This design was run with a modified .lib file in place of the original IHP SG13G2 PDK's. Gate delays, capacitances and power were changed (see the excerpt below), so these are not the results of the original IHP SG13G2. The PDK's .lef, .gds and wire RC files are unchanged.

## src/rtl/traffic_pkg.sv

```systemverilog
// Shared definitions for the traffic light controller and its request front end.
// Holds the request FSM encoding and a counter sizing helper.
package traffic_pkg;

   localparam int unsigned CLK_HZ = 125_000_000;

   typedef enum logic [1:0] {
      REQ_IDLE    = 2'd0,
      REQ_PENDING = 2'd1,
      REQ_SERVING = 2'd2,
      REQ_LOCKOUT = 2'd3
   } req_state_t;

   // Counter width for a modulus, never narrower than one bit
   function automatic int unsigned cnt_width(input int unsigned n);
      return (n > 1) ? $clog2(n) : 1;
   endfunction

endpackage

```

## src/rtl/crossing_request_unit_debouncer.sv

```systemverilog
// Two-flop synchroniser plus debounce counter for the raw push-button.
// Emits a one-cycle pulse on each rising edge of the debounced level.
module button_debouncer
   import traffic_pkg::*;
#(
   parameter int unsigned DEBOUNCE_CYCLES = 2_500_000
) (
   input  logic clk,
   input  logic reset,
   input  logic btn_raw,
   output logic stable,
   output logic press_pulse
);

   localparam int unsigned CW = cnt_width(DEBOUNCE_CYCLES);
   localparam logic [CW-1:0] CNT_LAST = CW'(DEBOUNCE_CYCLES - 1);

   logic          r_s1;
   logic          r_s2;
   logic          r_stable;
   logic          r_pulse;
   logic [CW-1:0] r_cnt;
   logic          w_diff;
   logic          w_flip;

   assign w_diff = r_s2 ^ r_stable;
   assign w_flip = w_diff & (r_cnt == CNT_LAST);

   always_ff @(posedge clk) begin
      if (reset) begin
         r_s1     <= 1'b0;
         r_s2     <= 1'b0;
         r_stable <= 1'b0;
         r_pulse  <= 1'b0;
         r_cnt    <= '0;
      end else begin
         r_s1    <= btn_raw;
         r_s2    <= r_s1;
         r_pulse <= w_flip & r_s2;
         if (!w_diff) begin
            r_cnt <= '0;
         end else if (w_flip) begin
            r_stable <= r_s2;
            r_cnt    <= '0;
         end else begin
            r_cnt <= r_cnt + 1'b1;
         end
      end
   end

   assign stable      = r_stable;
   assign press_pulse = r_pulse;

endmodule

```

## src/rtl/crossing_request_unit.sv

```systemverilog
// Pedestrian/side-road request front end: debounced press in, request and
// WAIT lamp out, with a lockout window after each cross-road green.
module crossing_request_unit
   import traffic_pkg::*;
#(
   parameter int unsigned DEBOUNCE_CYCLES = 2_500_000,
   parameter int unsigned LOCKOUT_CYCLES  = 250_000_000
) (
   input  logic       clk,
   input  logic       reset,
   input  logic       btn_raw,
   input  logic       cg_in,
   output logic       req,
   output logic       wait_lamp,
   output logic       press_pulse,
   output logic [7:0] press_count
);

   localparam int unsigned LW = cnt_width(LOCKOUT_CYCLES);
   localparam logic [LW-1:0] LOCK_LOAD = LW'(LOCKOUT_CYCLES - 1);

   logic          w_stable;
   logic          w_pulse;
   logic          w_press;
   logic          w_cg_rise;
   logic          w_cg_fall;
   logic          r_cg_q;
   req_state_t    r_state;
   req_state_t    w_next;
   logic [LW-1:0] r_lock_cnt;
   logic          r_req;
   logic          r_wait;
   logic [7:0]    r_count;

   button_debouncer #(
      .DEBOUNCE_CYCLES(DEBOUNCE_CYCLES)
   ) u_deb (
      .clk        (clk),
      .reset      (reset),
      .btn_raw    (btn_raw),
      .stable     (w_stable),
      .press_pulse(w_pulse)
   );

   // The pulse is registered alongside the level flip, so both agree
   assign w_press   = w_pulse & w_stable;
   assign w_cg_rise = cg_in & ~r_cg_q;
   assign w_cg_fall = ~cg_in & r_cg_q;

   always_comb begin
      w_next = r_state;
      unique case (r_state)
         REQ_IDLE: begin
            if (w_press) w_next = cg_in ? REQ_SERVING : REQ_PENDING;
         end
         REQ_PENDING: begin
            if (w_cg_rise) w_next = REQ_SERVING;
         end
         REQ_SERVING: begin
            if (w_cg_fall) w_next = REQ_LOCKOUT;
         end
         REQ_LOCKOUT: begin
            if (w_cg_rise) w_next = REQ_SERVING;
            else if (r_lock_cnt == '0) w_next = REQ_IDLE;
         end
         default: w_next = REQ_IDLE;
      endcase
   end

   always_ff @(posedge clk) begin
      if (reset) begin
         r_cg_q     <= 1'b0;
         r_state    <= REQ_IDLE;
         r_lock_cnt <= '0;
         r_req      <= 1'b0;
         r_wait     <= 1'b0;
         r_count    <= 8'h00;
      end else begin
         r_cg_q  <= cg_in;
         r_state <= w_next;
         r_req   <= (w_next == REQ_PENDING);
         r_wait  <= (w_next == REQ_PENDING) | (w_next == REQ_SERVING);
         if ((r_state == REQ_SERVING) && w_cg_fall)
            r_lock_cnt <= LOCK_LOAD;
         else if ((r_state == REQ_LOCKOUT) && (r_lock_cnt != '0))
            r_lock_cnt <= r_lock_cnt - 1'b1;
         if (w_pulse && (r_count != 8'hFF))
            r_count <= r_count + 8'h01;
      end
   end

   assign req         = r_req;
   assign wait_lamp   = r_wait;
   assign press_pulse = w_pulse;
   assign press_count = r_count;

endmodule

```

## config.mk

```make
export PLATFORM = ihp-sg13g2
export DESIGN_NAME = crossing_request_unit
export DESIGN_NICKNAME = d
export VERILOG_FILES = /design/src/rtl/traffic_pkg.sv /design/src/rtl/crossing_request_unit_debouncer.sv /design/src/rtl/crossing_request_unit.sv
export SDC_FILE = /design/constraint.sdc
export NUM_CORES = 1
export LEC_CHECK = 0
export CAP_MARGIN = 20
export CORE_AREA = 24 24 120 142
export CTS_CLUSTER_DIAMETER = 200
export DETAILED_ROUTE_END_ITERATION = 8
export DIE_AREA = 0 0 144 166
export DONT_BUFFER_PORTS = 1
export GPL_TIMING_DRIVEN = 0
export LIB_FILES = /design/modified/sg13g2_stdcell_typ_1p20V_25C.lib
export PLACE_DENSITY = 0.73
export SYNTH_ARGS = -nofsm -noshare
export SYNTH_HDL_FRONTEND = slang
export SYNTH_SLANG_ARGS = --single-unit
```

## constraint.sdc

```tcl
create_clock -name clk -period 2.6 [get_ports clk]
set_input_delay 0 -clock clk [delete_from_list [all_inputs] [get_ports clk]]
set_output_delay 0 -clock clk [all_outputs]
set_load 0.05 [all_outputs]
```

## ihp-sg13g2_excerpts/config.mk

```make
# From ihp-sg13g2/config.mk (excerpt)
# The design's config.mk overrides what is set with ?=.
export DONT_USE_CELLS += \
sg13g2_lgcp_1 \
sg13g2_sighold \
sg13g2_slgcp_1 \
sg13g2_dfrbp_2
export IO_PLACER_V ?= Metal2
export IO_PLACER_H ?= Metal3
export MIN_ROUTING_LAYER    ?= Metal2
export MAX_ROUTING_LAYER    ?= Metal5
```

## ihp-sg13g2_excerpts/tech.lef

```lef
# From ihp-sg13g2/lef/sg13g2_tech.lef (excerpt)
LAYER Metal1
  TYPE ROUTING ;
  DIRECTION HORIZONTAL ;
  PITCH 0.42 ;
  WIDTH 0.16 ;
END Metal1
LAYER Metal2
  TYPE ROUTING ;
  DIRECTION VERTICAL ;
  PITCH 0.48 ;
  WIDTH 0.20 ;
END Metal2
LAYER Metal3
  TYPE ROUTING ;
  DIRECTION HORIZONTAL ;
  PITCH 0.42 ;
  WIDTH 0.20 ;
END Metal3
LAYER Metal4
  TYPE ROUTING ;
  DIRECTION VERTICAL ;
  PITCH 0.48 ;
  WIDTH 0.20 ;
END Metal4
LAYER Metal5
  TYPE ROUTING ;
  DIRECTION HORIZONTAL ;
  PITCH 0.42 ;
  WIDTH 0.20 ;
END Metal5
# From ihp-sg13g2/lef/sg13g2_stdcell.lef (excerpt)
SITE CoreSite
  CLASS CORE ;
  SIZE 0.48 BY 3.78 ;
END CoreSite
```

## ihp-sg13g2_excerpts/setRC.tcl

```tcl
# From ihp-sg13g2/setRC.tcl (excerpt)
# kohm/um and pF/um, for estimates until the routed wires are extracted.
set_layer_rc -layer Metal2 -resistance 2.53519E-03 -capacitance 1.69121E-04
set_layer_rc -layer Metal3 -resistance 1.54329E-03 -capacitance 1.82832E-04
set_layer_rc -layer Metal4 -resistance 6.31424E-04 -capacitance 1.66454E-04
set_layer_rc -layer Metal5 -resistance 6.84051E-04 -capacitance 8.57431E-05
set_wire_rc -signal -resistance 2.07259E-03 -capacitance 1.73072E-04
set_wire_rc -clock -resistance 2.48603E-03 -capacitance 1.44812E-04
```

## ihp-sg13g2_excerpts/modified/cells.lib

```liberty
/* modified .lib (not the original values) */
/* Excerpt of the modified library that the flow read. Cells: for some kinds of gate, the type with
   the most instances after synthesis. It also covers part of the worst setup path after synthesis.
   Delay tables are given for some arcs of that path, cut to the rows and columns near its slews and
   loads. Where several tables fit an arc's edges, the slowest sets its delay; tables that set no
   delay on this path are left out. Further tables are examples, with their first few index points
   only. Everything else is left out. */
/* /design/modified/sg13g2_stdcell_typ_1p20V_25C.lib (modified) */
library (sg13g2_stdcell_typ_1p20V_25C) {
  delay_model : table_lookup;
  capacitive_load_unit (1,pf);
  leakage_power_unit : "1pW";
  time_unit : "1ns";
  voltage_unit : "1V";
  nom_voltage : 1.2;
  power_lut_template (POWER_7x7ds1) {
    variable_1 : input_transition_time;
    variable_2 : total_output_net_capacitance;
  }
  lu_table_template (TIMING_DELAY_7x7ds1) {
    variable_1 : input_net_transition;
    variable_2 : total_output_net_capacitance;
  }
  power_lut_template (passive_POWER_7x1ds1) {
    variable_1 : input_transition_time;
  }
  cell (sg13g2_a21oi_1) {
    area : 9.072;
    cell_leakage_power : 112.187;
    pin (Y) {
      direction : "output";
      function : "!((A1*A2)+B1)";
      timing () {
        related_pin : "A1";
        timing_sense : negative_unate;
        timing_type : combinational;
        cell_rise (TIMING_DELAY_7x7ds1) {
          index_1 ("0.0186, 0.0966, 0.174");
          index_2 ("0.001, 0.0234");
          values ( \
            "0.0492557, 0.187638", \
            "0.0762802, 0.22172", \
            "0.0910734, 0.250375" \
          );
        }
      }
    }
    pin (A1) {
      direction : "input";
      capacitance : 0.00217002;
      rise_capacitance : 0.00214986;
      fall_capacitance : 0.00219018;
    }
    pin (A2) {
      direction : "input";
      capacitance : 0.00219563;
      rise_capacitance : 0.00222899;
      fall_capacitance : 0.00216228;
    }
    pin (B1) {
      direction : "input";
      capacitance : 0.00207237;
      rise_capacitance : 0.00212314;
      fall_capacitance : 0.00202161;
    }
  }
  cell (sg13g2_and2_1) {
    area : 9.072;
    cell_leakage_power : 112.84;
    pin (X) {
      direction : "output";
      function : "(A*B)";
    }
    pin (A) {
      direction : "input";
      capacitance : 0.00266969;
      rise_capacitance : 0.00267159;
      fall_capacitance : 0.00266778;
    }
    pin (B) {
      direction : "input";
      capacitance : 0.00266293;
      rise_capacitance : 0.00271897;
      fall_capacitance : 0.00260688;
    }
  }
  cell (sg13g2_and4_1) {
    area : 14.5152;
    pin (X) {
      direction : "output";
      function : "(A*B*C*D)";
      timing () {
        related_pin : "D";
        timing_sense : positive_unate;
        timing_type : combinational;
        cell_rise (TIMING_DELAY_7x7ds1) {
          index_1 ("0.0186, 0.0966");
          index_2 ("0.001, 0.0234");
          values ( \
            "0.155033, 0.246992", \
            "0.186057, 0.278441" \
          );
        }
      }
    }
    pin (A) {
      direction : "input";
      capacitance : 0.00248826;
      rise_capacitance : 0.00247422;
      fall_capacitance : 0.0025023;
    }
    pin (B) {
      direction : "input";
      capacitance : 0.00262058;
      rise_capacitance : 0.00265677;
      fall_capacitance : 0.00258438;
    }
    pin (C) {
      direction : "input";
      capacitance : 0.00261575;
      rise_capacitance : 0.00266172;
      fall_capacitance : 0.00256978;
    }
    pin (D) {
      direction : "input";
      capacitance : 0.00262411;
      rise_capacitance : 0.00267999;
      fall_capacitance : 0.00256822;
    }
  }
  cell (sg13g2_buf_1) {
    area : 7.2576;
    cell_leakage_power : 102.595;
    pin (X) {
      direction : "output";
      function : "A";
    }
    pin (A) {
      direction : "input";
      capacitance : 0.00212759;
      rise_capacitance : 0.00215517;
      fall_capacitance : 0.00210001;
    }
  }
  cell (sg13g2_buf_4) {
    area : 14.5152;
    pin (X) {
      direction : "output";
      function : "A";
      timing () {
        related_pin : "A";
        timing_sense : positive_unate;
        timing_type : combinational;
        cell_rise (TIMING_DELAY_7x7ds1) {
          index_1 ("0.0186, 0.0966");
          index_2 ("0.001, 0.0936, 0.156");
          values ( \
            "0.0729886, 0.150866, 0.196209", \
            "0.115939, 0.195035, 0.240141" \
          );
        }
      }
    }
    pin (A) {
      direction : "input";
      capacitance : 0.00348002;
      rise_capacitance : 0.00362765;
      fall_capacitance : 0.0033324;
    }
  }
  cell (sg13g2_dfrbpq_1) {
    area : 48.9888;
    cell_leakage_power : 357.361;
    pin (Q) {
      direction : "output";
      function : "IQ";
      timing () {
        related_pin : "CLK";
        timing_sense : non_unate;
        timing_type : rising_edge;
        cell_rise (TIMING_DELAY_7x7ds1) {
          index_1 ("0.0186, 0.0966");
          index_2 ("0.001, 0.0234, 0.039");
          values ( \
            "0.176633, 0.250358, 0.299305", \
            "0.219088, 0.293463, 0.342541" \
          );
        }
      }
    }
    pin (CLK) {
      direction : "input";
      capacitance : 0.00249271;
      rise_capacitance : 0.00267242;
      fall_capacitance : 0.00228306;
      internal_power () {
        rise_power (passive_POWER_7x1ds1) {
          index_1 ("0.0186, 0.0966");
          values ( \
            "0.0114887, 0.0110869" \
          );
        }
      }
    }
    pin (D) {
      direction : "input";
      capacitance : 0.00127766;
      rise_capacitance : 0.00126858;
      fall_capacitance : 0.00128675;
    }
    pin (RESET_B) {
      direction : "input";
      capacitance : 0.00457799;
      rise_capacitance : 0.00458693;
      fall_capacitance : 0.00457054;
    }
    ff (IQ,IQN) {
      clear : "RESET_B'";
      clocked_on : "CLK";
      next_state : "D";
    }
  }
  cell (sg13g2_inv_1) {
    area : 5.4432;
    cell_leakage_power : 63.0032;
    pin (Y) {
      direction : "output";
      function : "!(A)";
      timing () {
        related_pin : "A";
        timing_sense : negative_unate;
        timing_type : combinational;
        cell_rise (TIMING_DELAY_7x7ds1) {
          index_1 ("0.0186, 0.0966");
          index_2 ("0.001, 0.0234, 0.039");
          values ( \
            "0.0252946, 0.104423, 0.157609", \
            "0.0489951, 0.156676, 0.211981" \
          );
        }
      }
    }
    pin (A) {
      direction : "input";
      capacitance : 0.00275275;
      rise_capacitance : 0.00280243;
      fall_capacitance : 0.00270308;
    }
  }
  cell (sg13g2_mux2_1) {
    area : 18.144;
    cell_leakage_power : 226.632;
    pin (X) {
      direction : "output";
      function : "(!S*A0)+(S*A1)";
      timing () {
        related_pin : "A0";
        timing_sense : positive_unate;
        timing_type : combinational;
        cell_rise (TIMING_DELAY_7x7ds1) {
          index_1 ("0.0186, 0.0966");
          index_2 ("0.001, 0.0234, 0.039");
          values ( \
            "0.0847611, 0.160528, 0.208152", \
            "0.122863, 0.198986, 0.246714" \
          );
        }
      }
    }
    pin (A0) {
      direction : "input";
      capacitance : 0.0025303;
      rise_capacitance : 0.00256894;
      fall_capacitance : 0.00249165;
    }
    pin (A1) {
      direction : "input";
      capacitance : 0.002625;
      rise_capacitance : 0.00266348;
      fall_capacitance : 0.00258651;
    }
    pin (S) {
      direction : "input";
      capacitance : 0.00459578;
      rise_capacitance : 0.0046379;
      fall_capacitance : 0.00455367;
    }
  }
  cell (sg13g2_nand2_1) {
    area : 7.2576;
    cell_leakage_power : 61.7467;
    pin (Y) {
      direction : "output";
      function : "!(A*B)";
    }
    pin (A) {
      direction : "input";
      capacitance : 0.00210673;
      rise_capacitance : 0.00213718;
      fall_capacitance : 0.00207628;
    }
    pin (B) {
      direction : "input";
      capacitance : 0.00217403;
      rise_capacitance : 0.0022601;
      fall_capacitance : 0.00208795;
    }
  }
  cell (sg13g2_nand4_1) {
    area : 10.8864;
    pin (Y) {
      direction : "output";
      function : "!(A*B*C*D)";
      timing () {
        related_pin : "D";
        timing_sense : negative_unate;
        timing_type : combinational;
        cell_fall (TIMING_DELAY_7x7ds1) {
          index_1 ("0.0186, 0.0966, 0.174");
          index_2 ("0.001, 0.0234");
          values ( \
            "0.0895928, 0.281761", \
            "0.117498, 0.313184", \
            "0.13662, 0.338511" \
          );
        }
      }
    }
    pin (A) {
      direction : "input";
      capacitance : 0.00209585;
      rise_capacitance : 0.0021188;
      fall_capacitance : 0.00207289;
    }
    pin (B) {
      direction : "input";
      capacitance : 0.00219755;
      rise_capacitance : 0.0022681;
      fall_capacitance : 0.00212699;
    }
    pin (C) {
      direction : "input";
      capacitance : 0.00221122;
      rise_capacitance : 0.00229105;
      fall_capacitance : 0.0021314;
    }
    pin (D) {
      direction : "input";
      capacitance : 0.00218952;
      rise_capacitance : 0.00227853;
      fall_capacitance : 0.00210052;
    }
  }
  cell (sg13g2_nor2_1) {
    area : 7.2576;
    cell_leakage_power : 87.8989;
    pin (Y) {
      direction : "output";
      function : "!(A+B)";
      internal_power () {
        related_pin : "B";
        rise_power (POWER_7x7ds1) {
          index_1 ("0.0186, 0.0966, 0.174");
          index_2 ("0.001, 0.0234, 0.039");
          values ( \
            "0.00167468, 0.00198792, 0.0019898", \
            "0.00161214, 0.00179802, 0.00182465", \
            "0.00172767, 0.00178143, 0.00179571" \
          );
        }
      }
    }
    pin (A) {
      direction : "input";
      capacitance : 0.00273661;
      rise_capacitance : 0.00271096;
      fall_capacitance : 0.00276226;
    }
    pin (B) {
      direction : "input";
      capacitance : 0.00262715;
      rise_capacitance : 0.00269349;
      fall_capacitance : 0.00256081;
    }
  }
  cell (sg13g2_nor2_2) {
    area : 10.8864;
    pin (Y) {
      direction : "output";
      function : "!(A+B)";
      timing () {
        related_pin : "B";
        timing_sense : negative_unate;
        timing_type : combinational;
        cell_rise (TIMING_DELAY_7x7ds1) {
          index_1 ("0.0186, 0.0966");
          index_2 ("0.001, 0.0234");
          values ( \
            "0.0229851, 0.0734947", \
            "0.0381728, 0.0985991" \
          );
        }
      }
    }
    pin (A) {
      direction : "input";
      capacitance : 0.00522299;
      rise_capacitance : 0.00518184;
      fall_capacitance : 0.00526414;
    }
    pin (B) {
      direction : "input";
      capacitance : 0.00504389;
      rise_capacitance : 0.00517601;
      fall_capacitance : 0.00491176;
    }
  }
  cell (sg13g2_o21ai_1) {
    area : 9.072;
    cell_leakage_power : 120.308;
    pin (Y) {
      direction : "output";
      function : "!((A1+A2)*B1)";
      timing () {
        related_pin : "A1";
        timing_sense : negative_unate;
        timing_type : combinational;
        cell_rise (TIMING_DELAY_7x7ds1) {
          index_1 ("0.0186, 0.0966, 0.174");
          index_2 ("0.001, 0.0234");
          values ( \
            "0.0461206, 0.154303", \
            "0.0657903, 0.176662", \
            "0.07858, 0.195798" \
          );
        }
      }
    }
    pin (A1) {
      direction : "input";
      capacitance : 0.0032704;
      rise_capacitance : 0.00336025;
      fall_capacitance : 0.00318055;
    }
    pin (A2) {
      direction : "input";
      capacitance : 0.00324038;
      rise_capacitance : 0.00342171;
      fall_capacitance : 0.00305905;
    }
    pin (B1) {
      direction : "input";
      capacitance : 0.00311334;
      rise_capacitance : 0.00320063;
      fall_capacitance : 0.00302605;
    }
  }
  cell (sg13g2_or3_1) {
    area : 12.7008;
    cell_leakage_power : 129.238;
    pin (X) {
      direction : "output";
      function : "(A+B+C)";
      timing () {
        related_pin : "A";
        timing_sense : positive_unate;
        timing_type : combinational;
        cell_rise (TIMING_DELAY_7x7ds1) {
          index_1 ("0.0186, 0.0966");
          index_2 ("0.001, 0.0234, 0.039");
          values ( \
            "0.0632653, 0.129553, 0.172389", \
            "0.103333, 0.170007, 0.212804" \
          );
        }
      }
    }
    pin (A) {
      direction : "input";
      capacitance : 0.0022051;
      rise_capacitance : 0.00221409;
      fall_capacitance : 0.00219611;
    }
    pin (B) {
      direction : "input";
      capacitance : 0.00214849;
      rise_capacitance : 0.00217972;
      fall_capacitance : 0.00211725;
    }
    pin (C) {
      direction : "input";
      capacitance : 0.00204262;
      rise_capacitance : 0.00212448;
      fall_capacitance : 0.00196076;
    }
  }
  cell (sg13g2_tiehi) {
    area : 7.2576;
    cell_leakage_power : 87.0991;
    pin (L_HI) {
      direction : "output";
      function : "1";
    }
  }
  cell (sg13g2_xor2_1) {
    area : 14.5152;
    cell_leakage_power : 232.869;
    pin (X) {
      direction : "output";
      function : "(A^B)";
      timing () {
        related_pin : "B";
        timing_sense : positive_unate;
        timing_type : combinational;
        when : "!A";
        cell_fall (TIMING_DELAY_7x7ds1) {
          index_1 ("0.0966, 0.174");
          index_2 ("0.001, 0.0234");
          values ( \
            "0.0785246, 0.122174", \
            "0.0934031, 0.138151" \
          );
        }
      }
      internal_power () {
        related_pin : "B";
        rise_power (POWER_7x7ds1) {
          index_1 ("0.0186, 0.0966");
          index_2 ("0.001, 0.0234");
          values ( \
            "0.00786684, 0.00740331", \
            "0.00709535, 0.0070339" \
          );
        }
      }
    }
    pin (A) {
      direction : "input";
      capacitance : 0.00551546;
      rise_capacitance : 0.0055811;
      fall_capacitance : 0.0054498;
    }
    pin (B) {
      direction : "input";
      capacitance : 0.00493019;
      rise_capacitance : 0.0050081;
      fall_capacitance : 0.00485227;
    }
  }
}
```

The following results are with the modified .lib, not the original.
== The excerpt's cells in the synthesized netlist ==
{| class="wikitable"
|+ Instances and area
! cell !! number !! area of all instances (sq um)
|-
| dfrbpq_1 || 67 || 3282.2
|-
| nor2_1 || 49 || 355.6
|-
| xor2_1 || 30 || 435.5
|-
| a21oi_1 || 26 || 235.9
|-
| nand2_1 || 17 || 123.4
|-
| nand4_1 || 15 || 163.3
|-
| o21ai_1 || 13 || 117.9
|-
| buf_1 || 12 || 87.1
|-
| inv_1 || 12 || 65.3
|-
| and2_1 || 9 || 81.6
|-
| or3_1 || 4 || 50.8
|-
| and4_1 || 2 || 29.0
|-
| mux2_1 || 1 || 18.1
|-
| buf_4 || 1 || 14.5
|-
| nor2_2 || 1 || 10.9
|-
| tiehi || 1 || 7.3
|-
| types not in the excerpt (13) || 79 || 869.1
|-
| total || 339 || 5947.6
|}

== Worst setup path after synthesis, arc by arc ==
No wires, ideal clock.

* Path kind: register to register
* Clock arrival at the launching flip-flop: 0.0000 ns

{| class="wikitable"
|+ Arc by arc
! cell !! arc !! transitions !! input slew (ns) !! output load (pF) !! cell delay (ns)
|-
| dfrbpq_1 || CLK -> Q || rise -> rise || 0.0000 || 0.0148 || 0.2119
|-
| and4_2 || B -> X || rise -> rise || 0.0793 || 0.0121 || 0.2265
|-
| and4_1 || D -> X || rise -> rise || 0.0665 || 0.0036 || 0.1849
|-
| buf_4 || A -> X || rise -> rise || 0.0462 || 0.0192 || 0.1036
|-
| and4_2 || D -> X || rise -> rise || 0.0386 || 0.0117 || 0.2203
|-
| nand4_1 || D -> Y || rise -> fall || 0.0658 || 0.0048 || 0.1399
|-
| xor2_1 || B -> X || fall -> fall || 0.1065 || 0.0049 || 0.0881
|-
| nor2_2 || B -> Y || fall -> rise || 0.0448 || 0.0013 || 0.0287
|}

* Data arrival time: 1.2038 ns
* Data required time: 2.4678 ns
* Slack: 1.2639 ns

The following results are with the modified .lib, not the original.
==> flow_summary.json <==
{
  "failed_checks": "max-fanout violations",
  "rr_worst_depth": 9,
  "clock_skew_ns": 0.00489,
  "gr-total-overflow": 0,
  "antenna_found_initial": 0,
  "numCtsBuffers": 17,
  "htree_levels": 4,
  "ys_seq_area_share_pct": 55.2,
  "synthTopCellsByArea": "dfrbpq_1 (55%), xor2_1 (7.3%), nor2_1 (6.0%), a21oi_1 (4.0%), xnor2_1 (3.7%)",
  "fin_util_pct": 64.6,
  "drc_errors": 0,
  "place_hpwl_um": 6760,
  "syn_area_per_cell_um2": 17.5,
  "cts_tree": "built",
  "instances_no_fill": 451,
  "power.density_nw_per_um2": 329,
  "finalNetCount": 444,
  "gp_congestion": 0.439,
  "drtIter0Drc": 176,
  "rows": 30,
  "worstMarginPinSlew_ns": 0.352,
  "grt_setup_unrepaired": "false",
  "clk_pin_slew_ns": 0.03,
  "synth_cells": 339,
  "ir_worst_vdd_uv": 2630,
  "synth_cell_types": 29,
  "cts_root_buf": "buf_4",
  "diodes": 0,
  "synth_top_cell_by_area": "dfrbpq_1",
  "path_class": "register to register",
  "metal4WireLength_um": 278,
  "grt_pass1_wl_um": 15400,
  "leakagePower_nw": 360,
  "cts.sinks": 67,
  "drtPass1Iterations": 4,
  "io_pins": 15,
  "viasPerCell": 5.47,
  "dieArea_um2": 23900,
  "status": "finished, violations left",
  "synthFlopType": "dfrbpq_1",
  "fp.dieW_um": 144,
  "die_height_um": 166,
  "fillerInstances": 551,
  "layout_min_cycle_time_ns": 1.57,
  "finalHoldViolations": 0,
  "drt.antenna.violating_nets": 0,
  "synth_top_area_share_pct": 55.2,
  "wl_per_cell_um": 19.4,
  "cts_resized": 0,
  "grt_util_all_layers_pct": 5.60,
  "holdCritPathClass": "primary input to register",
  "slew_headroom_pct": 85.9,
  "clk_latency_ns": 0.34,
  "ys_seq_elements": 67,
  "slew_violations": 0,
  "start_util_pct": 54.6,
  "dp.cells": 418,
  "path_cells": "buf_1 > buf_1 > and4_1 > buf_2 > buf_1 > nand4_1 > nor3_1 > a21oi_1 > a21oi_1",
  "crit_arrival_ns": 1.75,
  "drive_gt1_share_pct": 5.10,
  "drt-metal2-wl_um": 5370,
  "n_tap_cell": 0,
  "cpPeakStageDelay_ns": 0.26,
  "coreArea_um2": 10900,
  "clock.fmax_mhz": 638,
  "critical_path.max_fanout": 8,
  "cp_slowest_cell": "nand4_1",
  "whs_path_depth": 2,
  "critical_path_required_ns": 2.79,
  "cp-end-kind": "register",
  "vias": 2468,
  "grt_max_degree": 17,
  "wl_um": 8770,
  "syn_area_um2": 5950,
  "drv_fanout": 1,
  "fin_setup_tns_ns": 0,
  "critPathLaunchType": "register",
  "setup_viol": 0,
  "cts_setup_buffers": 0,
  "grt_pass1_vias": 2572,
  "cap_violations": 0,
  "period_share_pct": 60.3,
  "path_common_cell": "buf_1",
  "wl_metal3_um": 3120,
  "port_buffers": 0,
  "cts_buffer_depth": 2,
  "area.growth.synth_to_final_pct": 18.2,
  "synth-warning-count": 1
}
## timing repair
action,CTS,global route
endpoints found under the setup margin,0,0
hold buffers,3,0
hold endpoints to repair,15,0
## flip-flops by register name, indices dropped and copies added (netlist names)
| register | flops |
|---|---|
| wait_lamp | 1 |
| u_deb.r_s2 | 1 |
| r_cg_q | 1 |
| r_state | 2 |
| req | 1 |
| press_count | 8 |
| u_deb.stable | 1 |
| r_lock_cnt | 28 |
| u_deb.r_s1 | 1 |
| u_deb.r_cnt | 22 |
| u_deb.press_pulse | 1 |
## power breakdown
group	total [mW]	switching, mW	internal [mW]
sequential	1.45	0.00116	1.45
clock	0.834	0.270	0.564
combinational	0.0290	0.0210	0.00792
## kinds of logic (layout without fill, tap and decap cells)
family,after synthesis,count (layout),synth area share (%)
AO/OA/AOI/OAI,41,41,6.44
XOR/XNOR,45,45,11.0
buffers and inverters,27,73,3.11
flip-flops,67,67,55.2
multiplexers,1,1,0.305
other,1,67,0.122
AND/OR/NAND/NOR,157,157,23.9
## cell usage after synthesis, types with 7 or more instances
master	instances
and2_1	9
dfrbpq_1	67
a21oi_1	26
nor2b_1	7
nand2_1	17
xor2_1	30
o21ai_1	13
xnor2_1	15
nor3_1	13
buf_1	12
nor4_1	11
nor2_1	49
nand3_1	16
inv_1	12
nand4_1	15
## per-layer routing
metal	track usage [%]	part of all wire (%)	vias to the layer above
Metal3	7.47	36	41
Metal4	0.0563	3.2	0
Metal5	0	0	-
Metal1	-	-	1367
Metal2	15.9	61	1060
## through the flow
step	hold WS [ns]	worst slack, ns	instance area, µm²	power, mW
CTS	0.106	1.04	7030	2.33
global placement	0.0813	1.17	6430	1.49
floorplan	0.0795	1.26	6430	1.48
global route	0.0902	0.860	7030	2.39
detailed placement	0.0838	1.06	6520	1.49
finish	0.119	1.03	7030	2.32
## worst paths after layout
path | slack, ns | from | endpoint
worst min register to register | 0.27 | u_deb.r_s1 | u_deb.r_s2
worst max-delay path | 1.03 | r_state[0] | r_lock_cnt[25]
worst min-delay path | 0.12 | btn_raw | u_deb.r_s1
worst max register to register | 1.03 | r_state[0] | r_lock_cnt[25]
## area by class of cell
type,instances,area (µm²),area share [%]
Inverter,12,65.3,0.929
Buffer,15,120,1.70
Sequential cell,67,3280,46.7
Clock inverter,13,70.8,1.01
Multi-Input combinational cell,244,2470,35.2
Clock buffer,17,392,5.57
Tie cell,67,486,6.91
Timing Repair Buffer,16,143,2.04
## placed cells by master, fill, tap and decap left out, types with 4 or more instances in the layout
master,Yosys,routed
xor2_1,30,30
nand2_1,17,17
and2_1,9,9
o21ai_1,13,13
or3_1,4,4
nand2b_1,4,4
xnor2_1,15,15
tiehi,1,67
buf_8,0,16
nand4_1,15,15
nor2_1,49,49
nor2b_1,7,7
nand3_1,16,16
a21oi_1,26,26
inv_1,12,25
nor4_1,11,11
dfrbpq_1,67,67
nor3_1,13,13
buf_1,12,25
## critical path: cells and delay by family (launching register included)
family / cells / cell delay (ns)
compound gates: 2 / 0.14
buf+inv: 4 / 0.52
flops: 1 / 0.19
simple gates: 3 / 0.56
Note: power is estimated with default switching activity, not from simulation.
